==> src/rtl/frame_rx_ctrl_pkg.sv <==
`default_nettype none
// ============================================================================
//  Module   : frame_rx_ctrl_pkg
//  Purpose  : Shared constants and types for the serial frame receiver:
//             the sync byte, the receiver state enumeration, the error
//             code encodings and a small bit-shift helper.
//  Revision : 1.0 - initial release
// ============================================================================
package frame_rx_ctrl_pkg;

  localparam logic [7:0] SYNC_BYTE = 8'hA5;

  typedef enum logic [1:0] {
    ST_HUNT    = 2'd0,
    ST_LEN     = 2'd1,
    ST_PAYLOAD = 2'd2,
    ST_CHECK   = 2'd3
  } state_t;

  localparam logic [1:0] ERR_TIMEOUT  = 2'd0;
  localparam logic [1:0] ERR_CHECKSUM = 2'd1;
  localparam logic [1:0] ERR_LENGTH   = 2'd2;
  localparam logic [1:0] ERR_OVERFLOW = 2'd3;

  // Append one serial bit (MSB first) to the 7 most recent bits.
  function automatic logic [7:0] shift_in(input logic [6:0] hist, input logic bit_in);
    return {hist, bit_in};
  endfunction

endpackage
`default_nettype wire

==> src/rtl/frame_rx_ctrl_fifo.sv <==
`default_nettype none
// ============================================================================
//  Module   : frame_fifo
//  Purpose  : Synchronous byte FIFO holding received payload bytes.
//             A push into a full FIFO is accepted only when a pop happens in
//             the same cycle; otherwise it is ignored.
//  Ports    : clk, rst_n      - clock, asynchronous active-low reset
//             push, push_data - write strobe and byte
//             pop             - read strobe (ignored when empty)
//             pop_data        - head byte (0 after reset)
//             full, empty     - occupancy flags
//  Revision : 1.0 - initial release
// ============================================================================
module frame_fifo #(
  parameter int DEPTH = 4  // power of 2, at least 2
) (
  input  logic       clk,
  input  logic       rst_n,
  input  logic       push,
  input  logic [7:0] push_data,
  input  logic       pop,
  output logic [7:0] pop_data,
  output logic       full,
  output logic       empty
);

  localparam int AW = $clog2(DEPTH);
  localparam logic [AW:0] C_PTR_ONE = (AW + 1)'(1);

  // Pointers carry one extra wrap bit to tell full from empty.
  logic [AW:0] wr_ptr_q, wr_ptr_d;
  logic [AW:0] rd_ptr_q, rd_ptr_d;
  logic [7:0]  mem_q [DEPTH];
  logic [7:0]  mem_d [DEPTH];
  logic        do_push;
  logic        do_pop;

  assign empty    = (wr_ptr_q == rd_ptr_q);
  assign full     = (wr_ptr_q[AW] != rd_ptr_q[AW]) &&
                    (wr_ptr_q[AW-1:0] == rd_ptr_q[AW-1:0]);
  assign do_pop   = pop & ~empty;
  assign do_push  = push & (~full | do_pop);
  assign pop_data = mem_q[rd_ptr_q[AW-1:0]];

  always_comb begin
    mem_d    = mem_q;
    wr_ptr_d = wr_ptr_q;
    rd_ptr_d = rd_ptr_q;
    if (do_push) begin
      mem_d[wr_ptr_q[AW-1:0]] = push_data;
      wr_ptr_d                = wr_ptr_q + C_PTR_ONE;
    end
    if (do_pop) begin
      rd_ptr_d = rd_ptr_q + C_PTR_ONE;
    end
  end

  always_ff @(posedge clk or negedge rst_n) begin
    if (!rst_n) begin
      wr_ptr_q <= '0;
      rd_ptr_q <= '0;
      mem_q    <= '{default: '0};
    end else begin
      wr_ptr_q <= wr_ptr_d;
      rd_ptr_q <= rd_ptr_d;
      mem_q    <= mem_d;
    end
  end

endmodule
`default_nettype wire

==> src/rtl/frame_rx_ctrl.sv <==
`default_nettype none
// ============================================================================
//  Module   : frame_rx_ctrl
//  Purpose  : Serial frame receiver. Hunts for the sync byte on a bit
//             stream, then receives LEN, LEN payload bytes and an XOR
//             checksum. Payload bytes are buffered in a FIFO; the frame
//             outcome is reported by a done or error pulse.
//  Ports    : clk, rst_n         - clock, asynchronous active-low reset
//             shift_enable       - serial_in valid this cycle
//             serial_in          - serial data, MSB first
//             payload_data       - FIFO head byte
//             payload_valid      - FIFO not empty
//             payload_ready      - consumer pops when valid & ready
//             frame_done         - pulse: frame checksum matched
//             frame_err          - pulse: frame aborted
//             err_code           - abort reason, held between pulses
//             busy               - receiver is inside a frame
//  Revision : 1.0 - initial release
// ============================================================================
module frame_rx_ctrl
  import frame_rx_ctrl_pkg::*;
#(
  parameter int MAX_LEN    = 16,
  parameter int TIMEOUT    = 64,
  parameter int FIFO_DEPTH = 4
) (
  input  logic       clk,
  input  logic       rst_n,
  input  logic       shift_enable,
  input  logic       serial_in,
  output logic [7:0] payload_data,
  output logic       payload_valid,
  input  logic       payload_ready,
  output logic       frame_done,
  output logic       frame_err,
  output logic [1:0] err_code,
  output logic       busy
);

  localparam int         IW          = $clog2(TIMEOUT + 1);
  localparam logic [7:0] C_MAX_LEN   = 8'(MAX_LEN);
  localparam logic [IW-1:0] C_IDLE_LAST = IW'(TIMEOUT - 1);
  localparam logic [IW-1:0] C_IDLE_ONE  = IW'(1);

  state_t        state_q, state_d;
  logic [6:0]    acc_q, acc_d;          // sync window in HUNT, byte accumulator elsewhere
  logic [2:0]    bit_cnt_q, bit_cnt_d;
  logic [7:0]    chk_q, chk_d;
  logic [7:0]    rem_q, rem_d;          // payload bytes still expected
  logic [IW-1:0] idle_q, idle_d;        // clocks since the last completed byte
  logic          push_q, push_d;
  logic [7:0]    push_data_q, push_data_d;
  logic          done_q, done_d;
  logic          err_q, err_d;
  logic [1:0]    err_code_q, err_code_d;

  logic [7:0]    shift_byte;
  logic          byte_done;
  logic          to_hunt;
  logic          fifo_full;
  logic          fifo_empty;
  logic          fifo_pop;
  logic          overflow;

  assign shift_byte = shift_in(acc_q, serial_in);
  assign byte_done  = (state_q != ST_HUNT) && shift_enable && (bit_cnt_q == 3'd7);
  assign fifo_pop   = payload_valid & payload_ready;
  // A byte pushed into a full FIFO survives only if a pop frees a slot now.
  assign overflow   = push_q & fifo_full & ~fifo_pop;

  always_comb begin
    state_d     = state_q;
    acc_d       = acc_q;
    bit_cnt_d   = bit_cnt_q;
    chk_d       = chk_q;
    rem_d       = rem_q;
    idle_d      = idle_q;
    push_d      = 1'b0;
    push_data_d = push_data_q;
    done_d      = 1'b0;
    err_d       = 1'b0;
    err_code_d  = err_code_q;
    to_hunt     = 1'b0;

    if (state_q == ST_HUNT) begin
      if (shift_enable) begin
        acc_d = shift_byte[6:0];
        if (shift_byte == SYNC_BYTE) begin
          state_d   = ST_LEN;
          acc_d     = '0;
          bit_cnt_d = '0;
        end
      end
    end else begin
      if (shift_enable) begin
        acc_d     = shift_byte[6:0];
        bit_cnt_d = bit_cnt_q + 3'd1;   // wraps to 0 after the 8th bit
      end
      idle_d = byte_done ? '0 : (idle_q + C_IDLE_ONE);

      if (overflow) begin
        // The delayed push of the previous byte found no room.
        err_d      = 1'b1;
        err_code_d = ERR_OVERFLOW;
        to_hunt    = 1'b1;
      end else if (byte_done) begin
        // A completed byte takes priority over an expiring idle count.
        case (state_q)
          ST_LEN: begin
            if (shift_byte > C_MAX_LEN) begin
              err_d      = 1'b1;
              err_code_d = ERR_LENGTH;
              to_hunt    = 1'b1;
            end else begin
              chk_d   = shift_byte;
              rem_d   = shift_byte;
              state_d = (shift_byte == 8'd0) ? ST_CHECK : ST_PAYLOAD;
            end
          end
          ST_PAYLOAD: begin
            push_d      = 1'b1;
            push_data_d = shift_byte;
            chk_d       = chk_q ^ shift_byte;
            rem_d       = rem_q - 8'd1;
            if (rem_q == 8'd1) begin
              state_d = ST_CHECK;
            end
          end
          ST_CHECK: begin
            if (shift_byte == chk_q) begin
              done_d = 1'b1;
            end else begin
              err_d      = 1'b1;
              err_code_d = ERR_CHECKSUM;
            end
            to_hunt = 1'b1;
          end
          default: begin
            to_hunt = 1'b1;
          end
        endcase
      end else if (idle_q == C_IDLE_LAST) begin
        err_d      = 1'b1;
        err_code_d = ERR_TIMEOUT;
        to_hunt    = 1'b1;
      end
    end

    if (to_hunt) begin
      state_d   = ST_HUNT;
      acc_d     = '0;
      bit_cnt_d = '0;
      chk_d     = '0;
      rem_d     = '0;
      idle_d    = '0;
    end
  end

  always_ff @(posedge clk or negedge rst_n) begin
    if (!rst_n) begin
      state_q     <= ST_HUNT;
      acc_q       <= '0;
      bit_cnt_q   <= '0;
      chk_q       <= '0;
      rem_q       <= '0;
      idle_q      <= '0;
      push_q      <= 1'b0;
      push_data_q <= '0;
      done_q      <= 1'b0;
      err_q       <= 1'b0;
      err_code_q  <= '0;
    end else begin
      state_q     <= state_d;
      acc_q       <= acc_d;
      bit_cnt_q   <= bit_cnt_d;
      chk_q       <= chk_d;
      rem_q       <= rem_d;
      idle_q      <= idle_d;
      push_q      <= push_d;
      push_data_q <= push_data_d;
      done_q      <= done_d;
      err_q       <= err_d;
      err_code_q  <= err_code_d;
    end
  end

  frame_fifo #(
    .DEPTH (FIFO_DEPTH)
  ) u_fifo (
    .clk       (clk),
    .rst_n     (rst_n),
    .push      (push_q & ~overflow),
    .push_data (push_data_q),
    .pop       (fifo_pop),
    .pop_data  (payload_data),
    .full      (fifo_full),
    .empty     (fifo_empty)
  );

  assign payload_valid = ~fifo_empty;
  assign frame_done    = done_q;
  assign frame_err     = err_q;
  assign err_code      = err_code_q;
  assign busy          = (state_q != ST_HUNT);

endmodule
`default_nettype wire

==> config.mk <==
export PLATFORM = ihp-sg13g2
export DESIGN_NAME = frame_rx_ctrl
export DESIGN_NICKNAME = d
export VERILOG_FILES = /design/src/rtl/frame_rx_ctrl_pkg.sv /design/src/rtl/frame_rx_ctrl_fifo.sv /design/src/rtl/frame_rx_ctrl.sv
export SDC_FILE = /design/constraint.sdc
export NUM_CORES = 1
export LEC_CHECK = 0
export BUFFER_PORTS_ARGS = -buffer_cell sg13g2_buf_4
export CORE_MARGIN = 25
export CORE_UTILIZATION = 36
export CTS_CLUSTER_SIZE = 4
export DETAILED_ROUTE_END_ITERATION = 10
export GPL_TIMING_DRIVEN = 0
export PLACE_DENSITY_LB_ADDON = 0.2
export SYNTH_ARGS = -nofsm -noshare
export SYNTH_HDL_FRONTEND = slang
export SYNTH_SLANG_ARGS = --single-unit
==> constraint.sdc <==
create_clock -name clk -period 1.3 [get_ports clk]
set_input_delay 0.13 -clock clk [delete_from_list [all_inputs] [get_ports clk]]
set_output_delay 0.13 -clock clk [all_outputs]
set_load 0.01 [all_outputs]
* Yosys cells after proc, flatten, opt, wreduce, memory -nomap -nowiden *
Index checks and enable logic that the tools add are counted.

word-level totals
  flip-flop bits (word level) = 86
  bits of input ports = 5
  output and inout port bits = 14
  logic and storage cells = 147

cells by class
  add/subtract/negate cells = 5
  order comparisons = 4
  equality and inequality tests = 22
  multiplexer cells = 66
  bitwise operators = 15
  reduce and logical (&&, ||, !) cells = 18

operators by type and width
  kind                   count
  $mux W8                12
  $mux W7                8
  $bwmux W32             1
  $pmux W8 S2            2
  $mux W2                13
  $mux W1                19
  $bmux W8 S2            1
  $demux W8 S2           1
  $ne A4 B4 Y1 const B   4
  $mux W3                5
  $reduce_and A5 Y1      2
  $add A3 B1 Y3 const B  3
  $reduce_bool A3 Y1     3
  $eq A8 B1 Y1 const B   1
  $eq A8 B8 Y1           1
  $eq A8 B8 Y1 const B   1
  $gt A8 B5 Y1 const B   1
  $logic_not A8 Y1       1
  $pmux W2 S2            2
  $sub A8 B1 Y8 const B  1
  $xor A8 B8 Y8          1
  $add A7 B1 Y7 const B  1
  $eq A7 B6 Y1 const B   1
  $reduce_and A7 Y1      1
  other kinds (23)       44

* Depth between registers and ports, before layout *
Gate-level depths: netlist of the first run.

  depth after elaboration = 9
  mapped depth = 10
  depth with buffers taken out = 6

* Hierarchy *
A second synthesis of the first run with hierarchy kept.

unflattened totals
  cells, all modules = 394
  area, all modules = 7816.3 sq um

modules (own cells, without submodules)
  module         instances  cells each  area an instance (sq um)  sequential area each (sq um)
  frame_rx_ctrl  1          285         4679.2                    2351.5
  frame_fifo     1          109         3137.1                    1861.6

* Worst setup path after synthesis of the first run *
No wires, ideal clock.

  path type = reg-to-reg
  start = reg u_fifo.rd_ptr_q[0]
  end = reg err_code_q[1] (netlist: err_code[1])
  library setup time = 118 ps
  arrival time = 1208 ps
  required time = 1182 ps
  path slack = -26 ps
  cell stages (with the launch flop) = 10
  path buffers = 3
  period minus slack after synthesis = 1326 ps
  path through = dfrbpq_1 > buf_4 > xor2_1 > or4_1 > buf_4 > nand3_1 > buf_8 > nand2_2 > or3_1 > mux2_1

on the way
  longest elaborated chain between the ends = 7
  elaborated cells on any way between the ends = 14

ends and longest elaborated chain
  what                                            line                      RTL
  from (decl)                                     frame_rx_ctrl_fifo.sv:32  logic [AW:0] rd_ptr_q, rd_ptr_d;
  from (signal assigned)                          frame_rx_ctrl_fifo.sv:65  rd_ptr_q <= rd_ptr_d;
  $eq A3 B3 Y1                                    frame_rx_ctrl_fifo.sv:38  assign empty = (wr_ptr_q == rd_ptr_q);
  $not A1 Y1                                      frame_rx_ctrl.sv:200      assign payload_valid = ~fifo_empty;
  $and A1 B1 Y1                                   frame_rx_ctrl.sv:67       assign fifo_pop = payload_valid & payload_ready;
  $not A1 Y1                                      frame_rx_ctrl.sv:69       assign overflow = push_q & fifo_full & ~fifo_pop;
  $and A1 B1 Y1 *                                 frame_rx_ctrl.sv:69
  $ne A4 B1 Y1 (no line) (tied with other cells)  --
  $reduce_and A5 Y1 (no line)                     --
  to (signal assigned)                            frame_rx_ctrl.sv:183      err_code_q <= err_code_d;
  to (decl)                                       frame_rx_ctrl.sv:55       logic [1:0] err_code_q, err_code_d;

Mark *: on every way between the ends. The rest lies on a longest branch, timed or not.
A chain may end at the register's enable or synchronous reset.

* Final worst setup path of the first run *
  start = reg push_q
  end = reg err_code_q[0] (netlist: err_code[0])

on the way
  longest elaborated chain between the ends = 4
  elaborated cells on any way between the ends = 8

ends and longest elaborated chain
  what                                            line                  RTL
  from (decl)                                     frame_rx_ctrl.sv:51   logic push_q, push_d;
  from (signal assigned)                          frame_rx_ctrl.sv:179  push_q <= push_d;
  $and A1 B1 Y1 * (2 in a row)                    frame_rx_ctrl.sv:69
  $ne A4 B1 Y1 (no line) (tied with other cells)  --
  $reduce_and A5 Y1 (no line)                     --

Marks and branches as above.

==> impl_metrics.ini, run 1 <==
[outcome]
status = finished, violations left
failed_checks = max-fanout violations, negative setup slack

[synthesis]
postSynthCellCount = 383
synth_commonest_cells = 86 x dfrbpq_1, 42 x mux2_1, 28 x o21ai_1, 27 x nand2_1, 21 x a21oi_1
syn_area_per_cell_sq_um = 19.9
ys.flop_type = dfrbpq_1
netlist-cell-type-count = 30
synth_top_cell_area_share_pct = 55.3
syn-cell-area_sq_um = 7620
synth_nets = 388
synth_top_area_cell = dfrbpq_1
synth-warning-count = 1
ys_ff_latch = 86
yosysSeqAreaShare_pct = 55.3
synth_area_leaders = dfrbpq_1 55%, mux2_1 10%, mux4_1 4.0%
yosysMostFrequentCell = dfrbpq_1

[worst_hold_path]
min_from = payload_ready
holdCritPathClass = primary input to flip-flop

[setup_path]
criticalPathCategory = flip-flop to flip-flop
cp-start-kind = flip-flop
worstSetupStartpoint = push_q
required_ns = 1.47
worstPathArrival_ns = 1.56
worstPathMaxFanout = 4
ff2ff_setup_slack_ns = -0.09
end_kind = flip-flop
worstReg2RegStart = push_q

[timing]
drv_fanout = 1
rsz0062_at_grt = true
worst_slack_ns = -0.0884
finalMaxSlewViolations = 0
max_freq_ghz = 0.720
setup-violations-final = 28
post-route-period-util_pct = 107
max_slew_margin_pct = 88.7
finClkSkew_ns = 0.00925
worst_pin_slew_ns = 0.284
finalCriticalPeriod_ns = 1.39
hold_viol = 0

[floorplanning]
core.rowCount = 38
ioPinCount = 19
die_w_um = 195
core_area_sq_um = 20800
start_util_pct = 36.6
fp.dieH_um = 195
tap_cells = 0
die_area_sq_um = 38200

[route]
metal2Wirelength_um = 7880
vias = 3163
drc_errors = 0
dr_wl_metal3_um = 6310
first_iter_violations = 235
drtPass1Iterations = 4
ant_nets = 0
vias_per_cell = 6.39
wl_metal4_um = 208
wirelength_um = 14400
wl_per_cell_um = 29.1

[layout]
utilization_pct = 46.6
stdcell_count = 495
layout-drive-gt1-share_pct = 22.2
synthToLayoutAreaGrowth_pct = 27.4
final_net_count = 487
final_area_sq_um = 9710
diodes = 0

[global_routing]
grt_max_degree = 17
grt.total_usage_pct = 5.16
grt_pass1_vias = 3269
grt-ovfl-total = 0
antenna_found_initial = 0
grt_pass1_wl_um = 22500

[power_and_ir_drop]
power_density_nw_per_um2 = 1110
ir_drop_mv = 9.06
leakagePower_nw = 773
p_total_mw = 10.8

[placed_design]
hpwlAfterDp_um = 9690
dp_cells = 431
port_buffers = 17
gp_congestion = 0.458
post_dp_cell_area_sq_um = 8090

[cts]
clk_latency_ns = 0.30
cts_buffers = 17
holdBufCountCts = 0
tritoncts = built
clockBufferDepth = 2
cts.clk_slew.worst_paths_ns = 0.03
ctsHtreeMaxLevel = 4
cts_sinks = 86
cts.root.buffer_cell = buf_8

[job]
max_cap_violations = 0
==> layout by cell type, fill, tap and decap left out, types with 2 or more instances in the layout <==
cell type,n
buf_8,16
dfrbpq_2,13
buf_16,20
nand2b_1,6
mux2_1,42
inv_1,26
a21oi_1,19
nor3_2,2
a22oi_1,14
nor3_1,9
nor4_2,5
o21ai_1,28
nor2_1,9
mux4_1,8
xor2_1,8
nand4_1,5
nand2_1,26
and2_1,16
buf_1,54
buf_2,15
a221oi_1,2
or2_1,4
buf_4,20
nand3_1,6
a21oi_2,2
nor2_2,12
nor2b_1,6
nand2_2,3
dfrbpq_1,73
xnor2_1,19
or3_1,2
==> path summary, 6_finish.rpt <==
kind                                       to  depth (start not counted)
setup / recovery                  err_code[0]                         10
hold / removal             u_fifo.rd_ptr_q[0]                          3
setup reg to reg                  err_code[0]                         10
hold reg to reg                     idle_q[6]                          1
max in group asynchronous     u_fifo.mem_q[4]                          5
min in group asynchronous            rem_q[4]                          2
==> cell type report <==
cell class	count	area, sq um
multi-input cells	258	3220
plain buffers	12	169
repair buffers	91	1150
clock buffers	22	786
flip-flops and latches	86	4240
inverters	16	87.1
fillers	1169	11100
clock inverters	10	54.4
==> power breakdown <==
| part | internal (mW) | switching (mW) | total, mW |
|---|---|---|---|
| Clock | 1.91 | 0.893 | 2.80 |
| Sequential | 4.73 | 0.450 | 5.17 |
| Combinational | 1.53 | 1.28 | 2.80 |
==> registers in the layout, indices dropped and copies added (netlist names) <==
register / cells
frame_err: 1
u_fifo.mem_q: 32
frame_done: 1
u_fifo.wr_ptr_q: 3
rem_q: 8
bit_cnt_q: 3
chk_q: 8
err_code: 2
state_q: 2
u_fifo.rd_ptr_q: 3
push_data_q: 8
idle_q: 7
acc_q: 7
push_q: 1
==> logic make-up (layout without fill, tap and decap cells) <==
logic type,after synthesis,in the layout,synth area share [%]
multiplexers,50,50,14.0
AO/OA/AOI/OAI,66,66,8.38
flip-flops,86,86,55.3
XOR/XNOR,27,27,5.15
buffers and inverters,39,151,3.86
AND/OR/NAND/NOR,115,115,13.3
==> layer usage <==
layer	global-route usage [%]	share of wire (%)
Metal4	0.0686	1.4
Metal2	12.9	55
Metal5	0	0
Metal3	8.18	44
==> worst max-delay path, cell delays in order (launching register included) <==
cell	delay [ns]
dfrbpq_1	0.22
nand2b_1	0.11
or4_1	0.25
buf_8	0.10
nand2b_2	0.05
nor2_2	0.05
buf_2	0.09
buf_8	0.07
or3_1	0.16
buf_2	0.09
a22oi_1	0.06
==> metrics by stage <==
stage	setup slack, ns	hold slack [ns]	TNS (ns)
CTS	-0.0828	0.0566	-1.32
global route	-0.181	0.0408	-4.68
detailed placement	-0.506	0.269	-18.29
global placement	-0.357	0.265	-9.98
finish	-0.0884	0.0667	-1.03
floorplan	-0.00531	0.227	-0.00531
==> timing repair <==
action,in CTS,in global routing
pin swaps,22,20
setup endpoints to repair,81,80
setup buffers,25,23
resized for setup,63,34
Power figures use the tool's default switching activity.
==> run 2, diff against run 1 <==
Settings changed: ABC_AREA set to 1.
==> impl_metrics.ini, run 2 <==
[power_and_ir_drop]
netSwitchingFraction_pct = 23.6
p_sw_mw = 2.26
clkPwrFrac_pct = 28.2
ir_drop_mv = 13.0
p_total_mw = 9.59
seqPwrFrac_pct = 47.0
power_density_nw_per_um2 = 938
leakagePower_nw = 755
power.internal_mw = 7.32
p_comb_share_pct = 24.7

[synthesis]
synth_top_area_cell = dfrbpq_1
postSynthCellCount = 492
syn_area_per_cell_sq_um = 16.1
synth_commonest_cells = 99 x nand2_1, 93 x o21ai_1, 86 x dfrbpq_1, 52 x inv_1, 38 x nor2_1
synth_comb_area_leader = simple AND/OR/NAND/NOR gates
yosysSeqAreaShare_pct = 53.3
synth_compound_area_share_pct = 14.0
synth_simple_gate_area_share_pct = 19.0
yosysMostFrequentCell = nand2_1
ys.flop_type = dfrbpq_1
synth_nets = 497
synth-warning-count = 1
synthMuxAreaShare_pct = 0
synth_area_leaders = dfrbpq_1 53%, o21ai_1 11%, nand2_1 9.1%
netlist-cell-type-count = 27
synth_xor_area_share_pct = 4.78
syn-cell-area_sq_um = 7900
synth_top_cell_area_share_pct = 53.3
ys_ff_latch = 86

[outcome]
failed_checks = max-fanout violations, negative setup slack
status = finished, violations left

[setup_path]
criticalPathCategory = flip-flop to flip-flop
required_ns = 1.46
worstPathCellList = buf_8 > inv_2 > nand3_1 > nand2_1 > nand2_2 > nor2_2 > nand2_2 > buf_8 > nand3_1 > nand2_2 > buf_8 > buf_16 > buf_16 > buf_16 > o21ai_1
ff2ff_setup_slack_ns = -0.12
worstReg2RegEnd = chk_q[3]
worst-path-stages = 15
crit_family = buffers and inverters
crit_end = chk_q[3]
cp_num_buf_inv = 7
cp-start-kind = flip-flop
slowest_delay_ns = 0.19
reg2regPathDepth = 15
worstReg2RegStart = acc_q[4]
worstPathMaxFanout = 8
end_kind = flip-flop
cp_slowest_cell = dfrbpq_2
worstSetupStartpoint = acc_q[4]
worstPathArrival_ns = 1.58

[worst_hold_path]
holdCritPathClass = primary input to flip-flop

[global_routing]
grt-ovfl-total = 0
grt_pass1_vias = 3644
grt_max_degree = 17
grt.total_usage_pct = 5.34
antenna_found_initial = 0
grt_pass1_wl_um = 24000

[layout]
stdcell_count = 630
final_net_count = 627
utilization_pct = 48.3
diodes = 0
layout_common_cells = 93 x o21ai_1, 86 x nand2_1, 75 x buf_1
largest_register_ffs = 32
layout_commonest_cell = o21ai_1
top_register = u_fifo.mem_q
final_area_sq_um = 10200
synthToLayoutAreaGrowth_pct = 29.3
layout-drive-gt1-share_pct = 23.2

[route]
vias_per_cell = 5.82
first_iter_violations = 252
vias = 3667
drtPass1Iterations = 4
wirelength_um = 15100
drc_errors = 0
ant_nets = 0
wl_per_cell_um = 23.9

[timing]
max_slew_margin_pct = 89.1
finalMaxSlewViolations = 0
finClkSkew_ns = 0.00530
hold_viol = 0
post-route-period-util_pct = 109
whs_ns = 0.0230
worst_slack_ns = -0.122
setup-violations-final = 40
rsz0062_at_grt = true
setup_tns_ns = -2.39
drv_fanout = 1
finalCriticalPeriod_ns = 1.42
max_freq_ghz = 0.703
worst_pin_slew_ns = 0.272

[floorplanning]
core.rowCount = 38
ioPinCount = 19
fp.dieH_um = 198
start_util_pct = 37.3
die_area_sq_um = 39300
die_w_um = 198
core_area_sq_um = 21200
tap_cells = 0

[cts]
clockBufferDepth = 2
tritoncts = built
clk_latency_ns = 0.29
cts_buffers = 17
cts_sinks = 86
ctsHtreeMaxLevel = 4
cts.root.buffer_cell = buf_8
cts.clk_slew.worst_paths_ns = 0.03

[placed_design]
dp_cells = 538
gp_congestion = 0.472
post-place-ws_ns = -0.927
hpwlAfterDp_um = 10400
port_buffers = 17
post_dp_cell_area_sq_um = 8360

[job]
max_cap_violations = 0
## run 2: what timing repair did
item | CTS | global route
setup endpoints to repair | 82 | 75
pin swaps | 24 | 33
resized for setup | 74 | 46
setup buffers | 66 | 35
hold buffers | 0 | 0
## run 2: power groups by stage
stage | combinational, mW | clock [mW] | sequential (mW)
after floorplan | 1.27 | 0 | 4.44
after global placement | 1.76 | 0 | 4.48
after detailed placement | 1.82 | 0 | 4.49
after CTS | 2.33 | 2.76 | 4.47
after global routing | 2.63 | 2.88 | 4.55
final | 2.37 | 2.71 | 4.51
## run 2: layer usage
| metal | up-vias | wire length, um | track usage [%] |
|---|---|---|---|
| Metal3 | 74 | 6170 | 7.90 |
| Metal5 | - | 0 | 0 |
| Metal4 | 0 | 568 | 0.0113 |
| Metal1 | 1939 | - | - |
| Metal2 | 1654 | 8350 | 14.2 |
## run 2: kinds of logic (layout without fill, tap and decap cells)
| logic type | Yosys count | count (layout) |
|---|---|---|
| and+or+nand+nor | 185 | 185 |
| DFF | 86 | 86 |
| AOI/OAI and AO/OA | 117 | 117 |
| xor gates and xnor gates | 26 | 26 |
| buffers and inverters | 78 | 216 |
## run 2: how the worst min path moves through the flow
stage | endpoint | cells after the start | slack [ns] | startpoint
after floorplan | acc_q[0] | 0 | 0.23 | rst_n
after global placement | u_fifo.mem_q[18] | 2 | 0.28 | u_fifo.mem_q[18]
after detailed placement | u_fifo.mem_q[20] | 2 | 0.28 | u_fifo.mem_q[20]
after CTS | bit_cnt_q[1] | 3 | 0.01 | shift_enable
after global routing | bit_cnt_q[1] | 3 | 0.02 | shift_enable
final | acc_q[1] | 3 | 0.02 | shift_enable
## run 2: area by class of cell
class	count	area, sq um
Buffer	14	290
Clock buffer	17	749
Clock inverter	10	54.4
Fill cell	1258	10900
Inverter	55	347
Multi-Input combinational cell	328	3100
Sequential cell	86	4230
Timing Repair Buffer	120	1440
## run 2: worst reg2reg max path, stage by stage (launching register included)
cell	delay (ns)
dfrbpq_2	0.19
buf_8	0.08
inv_2	0.04
nand3_1	0.08
nand2_1	0.06
nand2_2	0.05
nor2_2	0.07
nand2_2	0.08
buf_8	0.09
nand3_1	0.07
nand2_2	0.09
buf_8	0.09
buf_16	0.07
buf_16	0.07
buf_16	0.07
o21ai_1	0.09
==> run 3, diff against run 2 <==
Settings changed: BUFFER_PORTS_ARGS -buffer_cell sg13g2_buf_4 to -buffer_cell sg13g2_buf_2, SETUP_SLACK_MARGIN set to 0.4.
==> impl_metrics.ini, run 3 (same netlist as run 2, synthesis figures left out) <==
[outcome]
status = finished, violations left
failed_checks = max-fanout violations, negative setup slack

[layout]
top_register = u_fifo.mem_q
final_area_sq_um = 11000
multi_input_area_sq_um = 3140
layout-drive-gt1-share_pct = 29.2
utilization_pct = 52.2
layout_common_cells = 93 x o21ai_1, 79 x dfrbpq_1, 76 x buf_1
largest_register_ffs = 32
stdcell_count = 672
diodes = 0
layout_commonest_cell = o21ai_1
fillers = 1172
final_net_count = 664
regArea_sq_um = 4230
synthToLayoutAreaGrowth_pct = 39.7

[floorplanning]
fp.dieH_um = 198
die_w_um = 198
start_util_pct = 37.3
core_area_sq_um = 21200
ioPinCount = 19
tap_cells = 0
die_area_sq_um = 39300
core.rowCount = 38

[placed_design]
post_dp_cell_area_sq_um = 8380
hpwlAfterDp_um = 10600
dp_cells = 538
post-place-ws_ns = -0.832
gp_congestion = 0.472
port_buffers = 17

[setup_path]
end_kind = flip-flop
cp_num_buf_inv = 16
crit_family = buffers and inverters
worstPathArrival_ns = 1.93
worstPathCellList = buf_8 > xnor2_1 > nand2_1 > nor2_2 > buf_2 > buf_2 > buf_1 > buf_1 > buf_1 > buf_1 > buf_2 > buf_1 > buf_2 > buf_2 > buf_2 > buf_1 > buf_1 > buf_1 > buf_2 > a21oi_2 > o21ai_1
criticalPathCategory = flip-flop to flip-flop
cp-start-kind = flip-flop
required_ns = 1.47
cp_slowest_cell = dfrbpq_1
slowest_delay_ns = 0.19
crit_top_cell = buf_1
worstPathMaxFanout = 2

[route]
vias_per_cell = 5.80
ant_nets = 0
first_iter_violations = 208
wirelength_um = 16600
vias = 3899
wl_per_cell_um = 24.7
drc_errors = 0
drtPass1Iterations = 4

[global_routing]
grt.total_usage_pct = 5.80
grt-ovfl-total = 0
grt_pass1_vias = 4104
grt_pass1_wl_um = 26000
antenna_found_initial = 0
grt_max_degree = 17

[timing]
max_slew_margin_pct = 90.7
finalCriticalPeriod_ns = 1.77
finClkSkew_ns = 0.0112
rsz0062_at_grt = true
worst_pin_slew_ns = 0.234
setup_tns_ns = -21.53
whs_ns = 0.0145
worst_slack_ns = -0.467
setup-violations-final = 93
max_freq_ghz = 0.566
drv_fanout = 1
finalMaxSlewViolations = 0
post-route-period-util_pct = 136
hold_viol = 0

[power_and_ir_drop]
ir_drop_mv = 19.7
p_total_mw = 9.86
power_density_nw_per_um2 = 893
leakagePower_nw = 730

[cts]
clockBufferDepth = 2
cts.clk_slew.worst_paths_ns = 0.03
cts.root.buffer_cell = buf_8
tritoncts = built
clk_latency_ns = 0.30
ctsHtreeMaxLevel = 4
holdBufCountCts = 0
cts_sinks = 86
cts_buffers = 17

[worst_hold_path]
holdCritPathClass = primary input to flip-flop

[job]
max_cap_violations = 0
run 3: where the power goes:
group          total (mW)  internal (mW)  switching [mW]
Sequential           4.49           4.26           0.231
Combinational        2.59           1.33            1.26
Clock                2.78           1.91           0.874
run 3: worst paths after layout:
check,startpoint,end,slack (ns),cells past startpoint
worst max-delay path,u_fifo.rd_ptr_q[1],err_code[1],-0.47,21
worst min-delay path,shift_enable,acc_q[1],0.01,3
worst max register to register,u_fifo.rd_ptr_q[1],err_code[1],-0.47,21
worst min register to register,u_fifo.mem_q[19],u_fifo.mem_q[19],0.29,2
max in group asynchronous,rst_n,bit_cnt_q[2],0.53,5
min in group asynchronous,rst_n,u_fifo.mem_q[7],0.31,3
run 3: worst min-delay path, cell delays in order:
cell and delay [ns]:
buf_16 0.06, nand3_1 0.04, o21ai_1 0.04
run 3: metal layers:
| metal | GRT usage (%) | wire length (um) | vias to the layer above |
|---|---|---|---|
| Metal5 | 0 | 0 | - |
| Metal4 | 0.576 | 918 | 0 |
| Metal1 | - | - | 2027 |
| Metal3 | 8.36 | 6370 | 98 |
| Metal2 | 15.1 | 9280 | 1774 |
run 3: layout make-up:
type	count	share of cell area (%)
sequential	86	38.3
multi-input combinational	328	28.5
timing repair buffer	148	17.3
clock buffer	22	7.12
buffer	23	4.91
inverter	55	3.45
clock inverter	10	0.493
run 3: what timing repair did:
| item | CTS | global route |
|---|---|---|
| pin swaps | 30 | 20 |
| setup endpoints to repair | 103 | 112 |
| gates resized for setup | 126 | 51 |
| setup buffers | 88 | 14 |
